**src/rtl/iq_pkg.sv**
```systemverilog
// Shared issue-queue parameters and helpers (used by allocator, issue queue, arbiter, wakeup).
package iq_pkg;

    localparam int CIQ_DEPTH  = 16;
    localparam int DECODE_NUM = 4;
    localparam int ISSUE_NUM  = 4;
    localparam int IQ_ADDR_W  = $clog2(CIQ_DEPTH);
    localparam int IQ_CNT_W   = $clog2(CIQ_DEPTH + 1);

    typedef logic [IQ_ADDR_W-1:0] iq_addr_t;
    typedef logic [CIQ_DEPTH-1:0] iq_mask_t;
    typedef logic [IQ_CNT_W-1:0]  iq_cnt_t;

    function automatic iq_cnt_t popcount(input iq_mask_t v);
        iq_cnt_t n;
        n = '0;
        for (int i = 0; i < CIQ_DEPTH; i++) begin
            n = n + iq_cnt_t'(v[i]);
        end
        return n;
    endfunction

endpackage

```
**src/rtl/iq_free_finder.sv**
```systemverilog
// Combinational first-N-zeros priority encoder: addr_o[k] is the k-th lowest free entry.
module iq_free_finder
    import iq_pkg::*;
(
    input  iq_mask_t                   busy_i,
    output iq_addr_t [DECODE_NUM-1:0]  addr_o
);

    iq_cnt_t seen;

    // Slots beyond the number of free entries keep 0; callers gate them with free_cnt.
    always_comb begin
        addr_o = '0;
        seen   = '0;
        for (int i = 0; i < CIQ_DEPTH; i++) begin
            if (!busy_i[i]) begin
                for (int k = 0; k < DECODE_NUM; k++) begin
                    if (seen == iq_cnt_t'(k)) begin
                        addr_o[k] = iq_addr_t'(i);
                    end
                end
                seen = seen + iq_cnt_t'(1);
            end
        end
    end

endmodule

```
**src/rtl/iq_alloc.sv**
```systemverilog
// CIQ entry allocator: busy bitmap, all-or-nothing group allocation, grant release, flush.
// Optional stall perf counter enabled by defining IQ_ALLOC_PERF_EN.
module iq_alloc
    import iq_pkg::*;
(
    input  logic                       clk,
    input  logic                       rst_n,
    input  logic [DECODE_NUM-1:0]      dec_valid,
    output logic                       alloc_ready,
    output iq_addr_t [DECODE_NUM-1:0]  free_addr,
    output logic [DECODE_NUM-1:0]      free_valid,
    input  iq_addr_t [ISSUE_NUM-1:0]   arbit_addr,
    input  logic [ISSUE_NUM-1:0]       arbit_grant,
    input  logic                       flush,
    output iq_cnt_t                    free_cnt,
    output logic [31:0]                stall_cycles
);

    iq_mask_t busy_q, busy_d;
    iq_cnt_t  free_cnt_q, free_cnt_d;
    iq_mask_t alloc_mask, rel_mask;

    iq_free_finder u_finder (
        .busy_i (busy_q),
        .addr_o (free_addr)
    );

    // Ready depends on registered count and flush only, never on dec_valid.
    assign alloc_ready = (free_cnt_q >= iq_cnt_t'(DECODE_NUM)) && !flush;
    assign free_valid  = dec_valid & {DECODE_NUM{alloc_ready}};
    assign free_cnt    = free_cnt_q;

    always_comb begin
        alloc_mask = '0;
        rel_mask   = '0;
        for (int k = 0; k < DECODE_NUM; k++) begin
            if (free_valid[k]) alloc_mask[free_addr[k]] = 1'b1;
        end
        for (int j = 0; j < ISSUE_NUM; j++) begin
            if (arbit_grant[j]) rel_mask[arbit_addr[j]] = 1'b1;
        end
        if (flush) begin
            busy_d = '0;
        end else begin
            busy_d = (busy_q & ~rel_mask) | alloc_mask;
        end
        free_cnt_d = iq_cnt_t'(CIQ_DEPTH) - popcount(busy_d);
    end

    always_ff @(posedge clk or negedge rst_n) begin
        if (!rst_n) begin
            busy_q     <= '0;
            free_cnt_q <= iq_cnt_t'(CIQ_DEPTH);
        end else begin
            busy_q     <= busy_d;
            free_cnt_q <= free_cnt_d;
        end
    end

`ifdef IQ_ALLOC_PERF_EN
    logic [31:0] stall_q, stall_d;

    always_comb begin
        stall_d = stall_q;
        if (|dec_valid && !alloc_ready && !flush && (stall_q != 32'hFFFF_FFFF)) begin
            stall_d = stall_q + 32'd1;
        end
    end

    always_ff @(posedge clk or negedge rst_n) begin
        if (!rst_n) begin
            stall_q <= '0;
        end else begin
            stall_q <= stall_d;
        end
    end

    assign stall_cycles = stall_q;
`else
    assign stall_cycles = '0;
`endif

    a_alloc_disjoint: assert property (@(posedge clk) disable iff (!rst_n)
        (alloc_mask & busy_q) == '0);

    a_cnt_matches_busy: assert property (@(posedge clk) disable iff (!rst_n)
        free_cnt_q == iq_cnt_t'(CIQ_DEPTH) - popcount(busy_q));

    for (genvar j = 0; j < ISSUE_NUM; j++) begin : g_rel_chk
        a_release_busy: assert property (@(posedge clk) disable iff (!rst_n)
            arbit_grant[j] |-> busy_q[arbit_addr[j]]);
    end

endmodule

```
**config.mk**
```make
export PLATFORM = asap7
export DESIGN_NAME = iq_alloc
export DESIGN_NICKNAME = d
export VERILOG_FILES = /design/src/rtl/iq_pkg.sv /design/src/rtl/iq_free_finder.sv /design/src/rtl/iq_alloc.sv
export SDC_FILE = /design/constraint.sdc
export NUM_CORES = 1
export LEC_CHECK = 0
export BUFFER_PORTS_ARGS = -buffer_cell BUFx4_ASAP7_75t_R
export CORE_MARGIN = 1
export CORE_UTILIZATION = 30
export CORNER = WC
export DETAILED_ROUTE_END_ITERATION = 6
export HOLD_SLACK_MARGIN = 8.0
export SYNTH_ARGS = -nofsm -noshare
export SYNTH_HDL_FRONTEND = slang
export SYNTH_HIERARCHICAL = 1
export SYNTH_MINIMUM_KEEP_SIZE = 0
export SYNTH_SLANG_ARGS = --single-unit
```
**constraint.sdc**
```tcl
# times in ps, capacitances in fF
create_clock -name clk -period 2110 [get_ports clk]
set_clock_uncertainty 10 [all_clocks]
set_input_delay 422 -clock clk [delete_from_list [all_inputs] [get_ports clk]]
set_output_delay 422 -clock clk [all_outputs]
set_load 1 [all_outputs]
```
# Yosys cells after proc, flatten, opt, wreduce, memory -nomap -nowiden
# Cells that the tools add are included.
# word_totals
regBits,21
latchBits,0
mem_bits_rw,0
romBits,0
input_bits,27
elab_cells,244
memories,0
# op_classes
n_addsub,30
multipliers,0
n_div,0
order_cmp,17
n_eq_ne,45
n_shift,0
mux,115
n_bitwise,10
n_reduce_logical,25
# op_table
cell,n
$mux 16,24
$mux 4,56
$eq 5x2->1 const B,28
$or 16x16->16,7
$logic_not 5->1,15
$eq 5x1->1 const B,14
$mux 5,14
$add 5x1->5 const B,13
$add 5x1->5,11
$lt 4x5->1 const B,8
$demux 1 s4,8
$ge 4x1->1 const B,8
$and 16x16->16,1
$not 16->16,1
$mux 1,13
$logic_and 1x1->1,9
$add 4x1->5,1
$ge 5x3->1 const B,1
$sub 5x5->5 const A,1
$add 3x1->4,1
$and 4x4->4,1
$eq 1x2->1 const B,2
$add 2x1->3,1
$add 1x1->2,1
other kinds (3),3

# Logic depth before layout (Yosys ltp)
# Gate-level depths: netlist (run 1).
# logic_depth
word_depth,61
depth_mapped,38

# Modules after synthesis
# Netlist (run 1), hierarchy kept.
# by_module_without_submodules
module,n_inst,cells_each,area_each_um2
iq_free_finder,1,427,46.408
iq_alloc,1,371,41.101

# Worst setup path before layout (run 1)
# No wires, ideal clock.
# synth_timing
kind,flip-flop to flip-flop
start,reg busy_q[5]
end,"reg free_cnt_q[3], in the netlist free_cnt[3]"
arrival_ps,1848.5
t_required_ps,2062.9
path_slack_ps,214.4
path_stages_with_launch,36
synth_period_minus_slack_ps,1895.6
path_cell_list,DFFASRHQNx1 > INVx1 > BUFx4f > XOR2x2 > XOR2x2 > BUFx4f > XNOR2x2 > AND2x2 > OR3x1 > OA21x2 > OR3x1 > BUFx2 > FAx1 > NOR2x1 > OA31x2 > AND2x2 > OA21x2 > OA21x2 > BUFx6f > AND4x1 > BUFx6f > AO21x1 > INVx1 > OR4x1 > OA33x2 > OA211x2 > AOI21x1 > FAx1 > NAND2x1 > FAx1 > FAx1 > XNOR2x2 > OR3x1 > AO21x1 > OR4x1 > XNOR2x1
# synth_lines
item,line,source
from (decl),iq_alloc.sv:19,"iq_mask_t busy_q, busy_d;"
from (signal assigned),iq_alloc.sv:55,busy_q <= busy_d;
to (signal assigned),iq_alloc.sv:53,free_cnt_q <= iq_cnt_t'(CIQ_DEPTH);
to (signal assigned),iq_alloc.sv:56,free_cnt_q <= free_cnt_d;
to (decl),iq_alloc.sv:20,"iq_cnt_t free_cnt_q, free_cnt_d;"

# Final worst setup path (run 1)
# layout_timing
start,reg busy_q[4]
end,"reg free_cnt_q[3], in the netlist free_cnt[3]"
# layout_via
elab_cells_between_ends,167
cone_classes,26 x add/sub; 8 x order compare; 33 x eq/ne; 80 x mux; 5 x bitwise; 15 x reduce/logical
# layout_lines
item,line,source
$mux 5,iq_free_finder.sv:16,if (!busy_i[i]) begin
$add 5x1->5 / $logic_not 5->1 (equally long branches),"iq_free_finder.sv:22, iq_free_finder.sv:18",
$mux 5 / $mux 4 (equally long branches),"iq_free_finder.sv:16, iq_free_finder.sv:18",
"$add 5x1->5, or another cell as far along",iq_free_finder.sv:22,seen = seen + iq_cnt_t'(1);
$mux 5 / $mux 4 (equally long branches),"iq_free_finder.sv:16, iq_free_finder.sv:18",
"$add 5x1->5, or another cell as far along",iq_free_finder.sv:22,
$mux 5 / $mux 4 (equally long branches),"iq_free_finder.sv:16, iq_free_finder.sv:18",
"$add 5x1->5, or another cell as far along",iq_free_finder.sv:22,
[... 25 more ...],--,
$or 16x16->16 (no source line),--,
$mux 16 *,iq_alloc.sv:37,if (free_valid[k]) alloc_mask[free_addr[k]] = 1'b1;
$or 16x16->16 *,iq_alloc.sv:45,busy_d = (busy_q & ~rel_mask) | alloc_mask;
$mux 16 *,iq_alloc.sv:42,if (flush) begin
via busy_d[6],iq_alloc.sv:19,
$add 5x1->5 * (10 in a row),iq_pkg.sv:18,n = n + iq_cnt_t'(v[i]);
$sub 5x5->5 *,iq_alloc.sv:47,free_cnt_d = iq_cnt_t'(CIQ_DEPTH) - popcount(busy_d);
via free_cnt_d[3],iq_alloc.sv:20,
# Mark *: on every way through the listed nets, which the timed path passes. The rest lies on a longest branch.

==> metrics, run 1 <==
hold buffers post-CTS 0; TritonCTS Buffers 3; vias after detailed routing 8117; Worst slew margin 32.62%; critical path type reg2reg; Clock Path Buffers 2; Core ar. 284.7 sq um; Die Ht 19.08 um; RSZ-0062 raised after global routing no; CP Depth 31; Post-Place Cells 957; cell with the most instances after synthesis INVx1; Rows 62; PortBufs 52; Area Growth Syn to Fin 7.281%; placed cell area 93.21 sq um; fmax 498.4 MHz; global placer's final weighted congestion 0.6432; YS warnings 33; synth unique cells 50; initial core utilization 30.73%; Worst Path Required 2146 ps; first-pass detailed-route iteration total 4; cell taking the most area after synthesis DFFASRHQNx1; clock slew at reported path FFs 41 ps; syn_area_per_cell 0.1097 sq um; status complete, no violations; Worst Setup EP free_cnt[3]; Antenna Nets Post-Route 0; minimum clock period 2007 ps; # IOs 85; Yosys reg bits 21; clock sink total 21; Crit path largest cell delay 117 ps; Final Cycle Share 95.10%; synthesized area 87.51 sq um; ys flop type DFFASRHQNx1; share of layout cells above drive strength 1 30.63%; vias in the first global route 6962; slew at the pin closest to its max-slew limit 215.6 ps; largest net degree at the start of global routing 22; Tot GR Track Use 7.816%; crit end category flip-flop; Finished Cell Area 93.88 sq um; worst min path class reg2reg; crit path launch busy_q[4]; filler instances 1403; Die ar. 364.0 sq um; Inserted Diodes 0; total wire length 2.462 mm; worst r2r dst free_cnt[3]; Yosys top cell area share 9.097%; htree depth 1; final count of pins violating max slew 0; total negative setup slack 0 ps; final net count 876; sum of buffers and inverters on the critical path 3; CTS tree built; asr flop ratio synth 100.0%; max cap viols 0; Synth area leaders DFFASRHQNx1, BUFx2, AO21x1; initial DRC count 297; Worst-Skew Late Latency 78 ps; GR Overflow Total 0; drt via density 8.429; crit path max fanout 11; final-report hold violation count 0; dpl ws 88.23 ps; wire per inst 2.557 um; final worst slack 103.4 ps; most used cell along the critical path FAx1; Worst path slowest cell FAx1; residual DRC count 0; dpl hpwl 2.023 mm; Worst Path Arrival 2043 ps; type of origin of the critical path flip-flop; critical path's top delay family simple AND/OR/NAND/NOR gates; # setup viols final 0; post-synthesis sequential area ratio 9.097%; non-filler cells in the finished layout 963; FF-to-FF Start busy_q[4]; first-pass GRT wire length 3.724 mm; Root Buffer BUFx4; synth cell count leaders INVx1, BUFx2, AO21x1; die width 19.08 um; setup slack, reg-to-reg 103 ps; worst reg2reg path depth 31; Mapped Cells 798
## per-stage QoR
step	utilization, %	hold WS, ps
after detailed placement	32.73	129.6
after CTS	32.91	129.2
after global routing	32.97	135.1
after floorplan	-	112.7
after global placement	32.73	126.4
final	32.97	131.2
## flip-flops by register name, indices dropped and copies added, names as in the netlist
signal and flops:
busy_q 16, free_cnt 5
## how the worst min path moves through the flow
| stage | slack [ps] | from | end | cells after the start |
|---|---|---|---|---|
| after floorplan | 113 | busy_q[11] | busy_q[11] | 3 |
| after global placement | 126 | busy_q[1] | busy_q[1] | 3 |
| after detailed placement | 130 | busy_q[1] | busy_q[1] | 3 |
| after CTS | 129 | busy_q[1] | busy_q[1] | 3 |
| after global routing | 135 | busy_q[1] | busy_q[1] | 3 |
| final | 131 | busy_q[1] | busy_q[1] | 3 |
## logic make-up (layout without fill, tap and decap cells)
group | Yosys count | count (layout) | share of synthesized area [%]
xor+xnor | 27 | 27 | 4.998
flops | 21 | 21 | 9.097
simple gates | 335 | 335 | 36.87
fa+ha+maj | 13 | 13 | 2.699
other cells | 2 | 53 | 0.09997
buf+inv | 169 | 159 | 11.48
compound gates | 231 | 231 | 34.76
## worst register-to-register path: cells and delay by family (launching register included)
family	cells	stage delay, ps
AO/OA/AOI/OAI	9	458
XOR/XNOR	5	326
adder cells (fa/ha/maj)	4	398
buffers and inverters	3	132
flip-flops	1	101
AND/OR/NAND/NOR	10	551
## layout make-up
| class | count | area, sq um | area share, % |
|---|---|---|---|
| multi-input combinational | 606 | 69.42 | 73.94 |
| timing repair buffer | 60 | 5.905 | 6.290 |
| tap | 124 | 3.616 | 3.852 |
| inverter | 95 | 4.155 | 4.426 |
| tie | 53 | 2.318 | 2.469 |
| clock buffer | 4 | 0.5103 | 0.5436 |
| sequential | 21 | 7.961 | 8.480 |
## cell usage in the layout, fill, tap and decap left out, drive strengths merged, types with 7 or more instances in the layout
master,n
OR5,10
DFFASRHQN,21
NOR2,50
AND5,20
OR4,26
INV,95
XOR2,7
TIEHI,21
OA211,21
AO32,20
XNOR2,20
AND4,25
AOI21,11
FA,9
TIELO,32
AND2,42
AO211,19
AO21,51
OAI21,20
OR3,47
OA22,8
AND3,45
AO221,21
AOI211,7
NAND2,41
OR2,20
OA21,22
BUF,64
## what timing repair did
action | 4_1_cts | 5_1_grt
gates resized for setup | 0 | 0
hold endpoints to repair | 0 | 0
setup buffers | 0 | 2
setup endpoints to repair | 0 | 1
## per-layer routing
metal	up-vias	track usage [%]	part of all wire, %	wire length, um
M6	0	0	0	0
M1	2956	-	-	-
M5	0	1.184	2.4	58
M4	68	1.844	12	294
M2	4392	18.43	36	897
M3	701	16.18	49	1212
M7	-	0	0	0
Power of run 1 is not shown: default switching activity piles up to over one toggle a cycle in this logic, so the estimate is an artifact.
==> inputs of run 2 (changes only) <==
Settings changed: CTS_BUF_LIST set to BUFx8_ASAP7_75t_R.
==> run 2 against run 1 <==
Compared with the run above:
- register-to-register slack gained 3 ps
- final cell count is the same
- global-route usage is essentially flat
- via count grew 0.12%
- count of clock-buffer cells in the layout shrank 1
- die area is the same
- fmax grew 0.17%
==> metrics, run 2 (synthesized netlist as in run 1, its figures left out) <==
M3 Wirelength 1.204 mm (-0.66%); final count of pins violating max slew 0 (unchanged); Worst path slowest cell FAx1; Core ar. 284.7 sq um (unchanged); largest reg by FF count busy_q; crit path launch busy_q[4]; total negative setup slack 0 ps (unchanged); PortBufs 52 (unchanged); first-pass GRT wire length 3.727 mm (about the same); Inserted Diodes 0 (unchanged); die width 19.08 um (unchanged); GR Overflow Total 0 (unchanged); # IOs 85 (unchanged); Worst-Skew Late Latency 66 ps (-11 ps); Worst Path Arrival 2027 ps (-15 ps); worst hold path depth 3 (unchanged); Crit path largest cell delay 116 ps (about the same); final net count 876 (unchanged); FF-to-FF Start busy_q[4]; Area Growth Syn to Fin 7.364% (about the same); RSZ-0062 raised after global routing no; Hold Crit Start busy_q[1]; residual DRC count 0 (unchanged); status complete, no violations; CTS tree built; Worst Path Required 2134 ps (-12 ps); global placer's final weighted congestion 0.6432 (unchanged); Resized cells post-CTS 0 (unchanged); most frequent cells in the layout INVx1, BUFx4, AO21x1; clock slew at reported path FFs 27 ps (-14 ps); Root Buffer BUFx8; Die ar. 364.0 sq um (unchanged); initial core utilization 30.73% (unchanged); vias in the first global route 6974 (+0.17%); Rows 62 (unchanged); final-report hold violation count 0 (unchanged); Antenna Nets Post-Route 0 (unchanged); slew at the pin closest to its max-slew limit 216.4 ps (+0.7654 ps); most used cell along the critical path FAx1; Worst slew margin 32.38% (-0.24 points); htree depth 1 (unchanged); critical path type reg2reg; largest net degree at the start of global routing 22 (unchanged); hold slack final 130.2 ps (-0.9700 ps); M4 wire length 293 um (-0.34%); clock sink total 21 (unchanged); vias after detailed routing 8127 (+0.12%); Tot GR Track Use 7.823% (about the same); worst min path class reg2reg; Clock Path Buffers 2 (unchanged); share of layout cells above drive strength 1 30.63% (unchanged); dpl hpwl 2.023 mm (unchanged); total wire length 2.464 mm (about the same); DRT M2 WL 893 um (-0.45%); max cap viols 0 (unchanged); # setup viols final 0 (unchanged); first-pass detailed-route iteration total 4 (unchanged); wire per inst 2.559 um (about the same); drt via density 8.439 (+0.12%); type of origin of the critical path flip-flop; TritonCTS Buffers 3 (unchanged); crit path max fanout 11 (unchanged); filler instances 1406 (+0.21%); Die Ht 19.08 um (unchanged); most common cell after layout, fill and taps aside INVx1; minimum clock period 2003 ps (-3.435 ps); Final Cycle Share 94.94% (-0.16 points); initial DRC count 303 (+2.0%); worst reg2reg path depth 31 (unchanged); fmax 499.2 MHz (+0.17%); number of flip-flops in the largest register 16 (unchanged); crit end category flip-flop
run 2: path summary, 6_finish.rpt:
check / to / slack, ps
min in group asynchronous: busy_q[15] / 357
max: free_cnt[3] / 107
min reg2reg: busy_q[1] / 130
max reg2reg: free_cnt[3] / 107
max in group asynchronous: free_cnt[4] / 1681
min: busy_q[1] / 130
run 2: per-stage QoR:
stage / instance area (sq um) / util (%) / instances / setup slack (ps)
floorplan: 89.74 / - / 849 / 214.4
global placement: 93.21 / 32.73 / 957 / 117.7
detailed placement: 93.21 / 32.73 / 957 / 88.23
CTS: 93.79 / 32.94 / 961 / 80.23
global route: 93.95 / 33.00 / 963 / 54.93
finish: 93.95 / 33.00 / 963 / 106.8
run 2: area by class of cell:
cell class | count | area [sq um] | area share, %
multi-input cells | 606 | 69.42 | 73.88
inverters | 95 | 4.155 | 4.423
clock buffers | 3 | 0.5249 | 0.5587
flip-flops and latches | 21 | 7.961 | 8.473
repair buffers | 60 | 5.905 | 6.285
tie cells | 53 | 2.318 | 2.467
well taps | 124 | 3.616 | 3.849
clock inverters | 1 | 0.05832 | 0.06207
run 2: worst max-delay path: cells and delay by family, from the launching register on:
kind                       cells  cell delay [ps]
AOI/OAI and AO/OA              9              457
xor gates and xnor gates       5              324
adders and majority gates      4              397
buffers and inverters          3              130
DFF                            1               96
and+or+nand+nor               10              549
run 2: what timing repair did:
item,4_1_cts,5_1_grt
setup endpoints to repair,0,1
hold buffers,0,0
setup buffers,0,2
hold endpoints to repair,0,0
run 2: per-layer routing:
layer	share of wire, %	GRT usage, %
M7	0	0
M3	49	16.12
M2	36	18.40
M6	0	0
M4	12	1.866
M5	3.0	1.330
Power of run 2 is left out for the same reason.
==> inputs of run 3 (changes only) <==
Settings changed: CTS_BUF_LIST BUFx8_ASAP7_75t_R to BUFx2_ASAP7_75t_R.
==> run 3 against run 2 <==
Compared with the run above:
- hold slack got worse by 1.8 ps
- global-route usage barely moved
- sequential share of layout area barely moved
- register-to-register slack got worse by 9.5 ps
- final cell count did not move
- worst setup slack got worse by 9.5 ps
- flip-flop and latch count did not move
- critical endpoint unchanged
- largest cell class unchanged
==> metrics, run 3 (synthesized netlist as in run 1, its figures left out) <==
critical path type reg2reg; global placer's final weighted congestion 0.6432 (unchanged); clock sink total 21 (unchanged); most frequent cells in the layout INVx1, BUFx4, AO21x1; Worst-Skew Late Latency 73 ps (+7 ps); largest net degree at the start of global routing 22 (unchanged); final net count 876 (unchanged); slew at the pin closest to its max-slew limit 216.3 ps (-0.08657 ps); crit path max fanout 11 (unchanged); status complete, no violations; dpl ws 88.23 ps (unchanged); worst reg2reg path depth 31 (unchanged); total wire length 2.455 mm (-0.37%); number of flip-flops in the largest register 16 (unchanged); # setup viols final 0 (unchanged); residual DRC count 0 (unchanged); # IOs 85 (unchanged); filler instances 1410 (+0.28%); final-report hold violation count 0 (unchanged); worst r2r dst free_cnt[3]; most used cell along the critical path FAx1; hold buffers post-CTS 0 (unchanged); most common cell after layout, fill and taps aside INVx1; CTS tree built; first-pass GRT wire length 3.722 mm (-0.13%); Rows 62 (unchanged); vias in the first global route 6963 (-0.16%); TritonCTS Buffers 3 (unchanged); largest reg by FF count busy_q; vias after detailed routing 8033 (-1.2%); Worst Path Required 2142 ps (+8 ps); placed cell area 93.21 sq um (unchanged); setup slack, reg-to-reg 97 ps (-10 ps); hold path endpoint busy_q[1]; die width 19.08 um (unchanged); crit path launch busy_q[4]; worst hold path depth 3 (unchanged); FF-to-FF Start busy_q[4]; final worst slack 97.31 ps (-9.534 ps); initial core utilization 30.73% (unchanged); dpl hpwl 2.023 mm (unchanged); wire per inst 2.549 um (-0.37%); area of the multi-input gates 69.42 sq um (unchanged); minimum clock period 2013 ps (+9.534 ps); GR Overflow Total 0 (unchanged); crit end category flip-flop; Die Ht 19.08 um (unchanged); type of origin of the critical path flip-flop; Core ar. 284.7 sq um (unchanged); drt via density 8.342 (-1.2%); Hold Crit Start busy_q[1]; worst min path class reg2reg; Root Buffer BUFx2; critical path's top delay family simple AND/OR/NAND/NOR gates; Tot GR Track Use 7.812% (-0.011 points); Crit path largest cell delay 116 ps (about the same); Worst path slowest cell FAx1; setup repair bufs after CTS 0 (unchanged); Resized cells post-CTS 0 (unchanged); max cap viols 0 (unchanged); first-pass detailed-route iteration total 4 (unchanged); Final Cycle Share 95.39% (+0.45 points); share of layout cells above drive strength 1 30.63% (unchanged); sum of buffers and inverters on the critical path 3 (unchanged); Area Growth Syn to Fin 7.014%; fmax 496.8 MHz (-0.47%); Worst slew margin 32.41% (about the same); final count of pins violating max slew 0 (unchanged); Antenna Nets Post-Route 0 (unchanged); Worst Path Arrival 2045 ps (+18 ps); Inserted Diodes 0 (unchanged); Clock Path Buffers 2 (unchanged); clock slew at reported path FFs 62 ps (+35 ps); htree depth 1 (unchanged); Finished Cell Area 93.65 sq um (-0.33%); register area 7.961 sq um (unchanged); total negative setup slack 0 ps (unchanged); Die ar. 364.0 sq um (unchanged); initial DRC count 310 (+2.3%); PortBufs 52 (unchanged); RSZ-0062 raised after global routing no
[run 3: changes by cell type in the layout (fill, tap and decap cells not counted)]
cell / change
BUFx2: +3
BUFx8: -3
[run 3: worst max-delay path by stage]
| stage | to | cells past startpoint |
|---|---|---|
| 2_1_floorplan | free_cnt[3] | 35 |
| 3_3_place_gp | free_cnt[3] | 30 |
| 3_5_place_dp | free_cnt[3] | 30 |
| 4_1_cts | free_cnt[3] | 30 |
| 5_1_grt | free_cnt[3] | 31 |
| 6_report | free_cnt[3] | 31 |
[run 3: per-stage QoR]
| stage | std cells | hold WS (ps) | utilization, % |
|---|---|---|---|
| 2_1_floorplan | 849 | 112.7 | - |
| 3_3_place_gp | 957 | 126.4 | 32.73 |
| 3_5_place_dp | 957 | 129.6 | 32.73 |
| 4_1_cts | 961 | 128.0 | 32.83 |
| 5_1_grt | 963 | 133.7 | 32.89 |
| 6_report | 963 | 128.4 | 32.89 |
[run 3: worst min-delay path: cells and delay by family (launching register included)]
family | cells | cell delay (ps)
flip-flops | 1 | 97
AO/OA/AOI/OAI | 3 | 74
[run 3: final cells by class]
cell class	count	share of cell area, %
clock inverters	1	0.06228
flip-flops and latches	21	8.501
clock buffers	3	0.2335
well taps	124	3.861
tie cells	53	2.475
multi-input cells	606	74.12
repair buffers	60	6.305
inverters	95	4.437
[run 3: per-layer routing]
layer	up-vias	GRT usage, %	wire (um)
M6	0	0	0
M3	655	16.18	1213
M7	-	0	0
M5	0	1.184	57
M4	70	1.812	288
M2	4352	18.44	895
M1	2956	-	-
Power of run 3 is left out for the same reason.
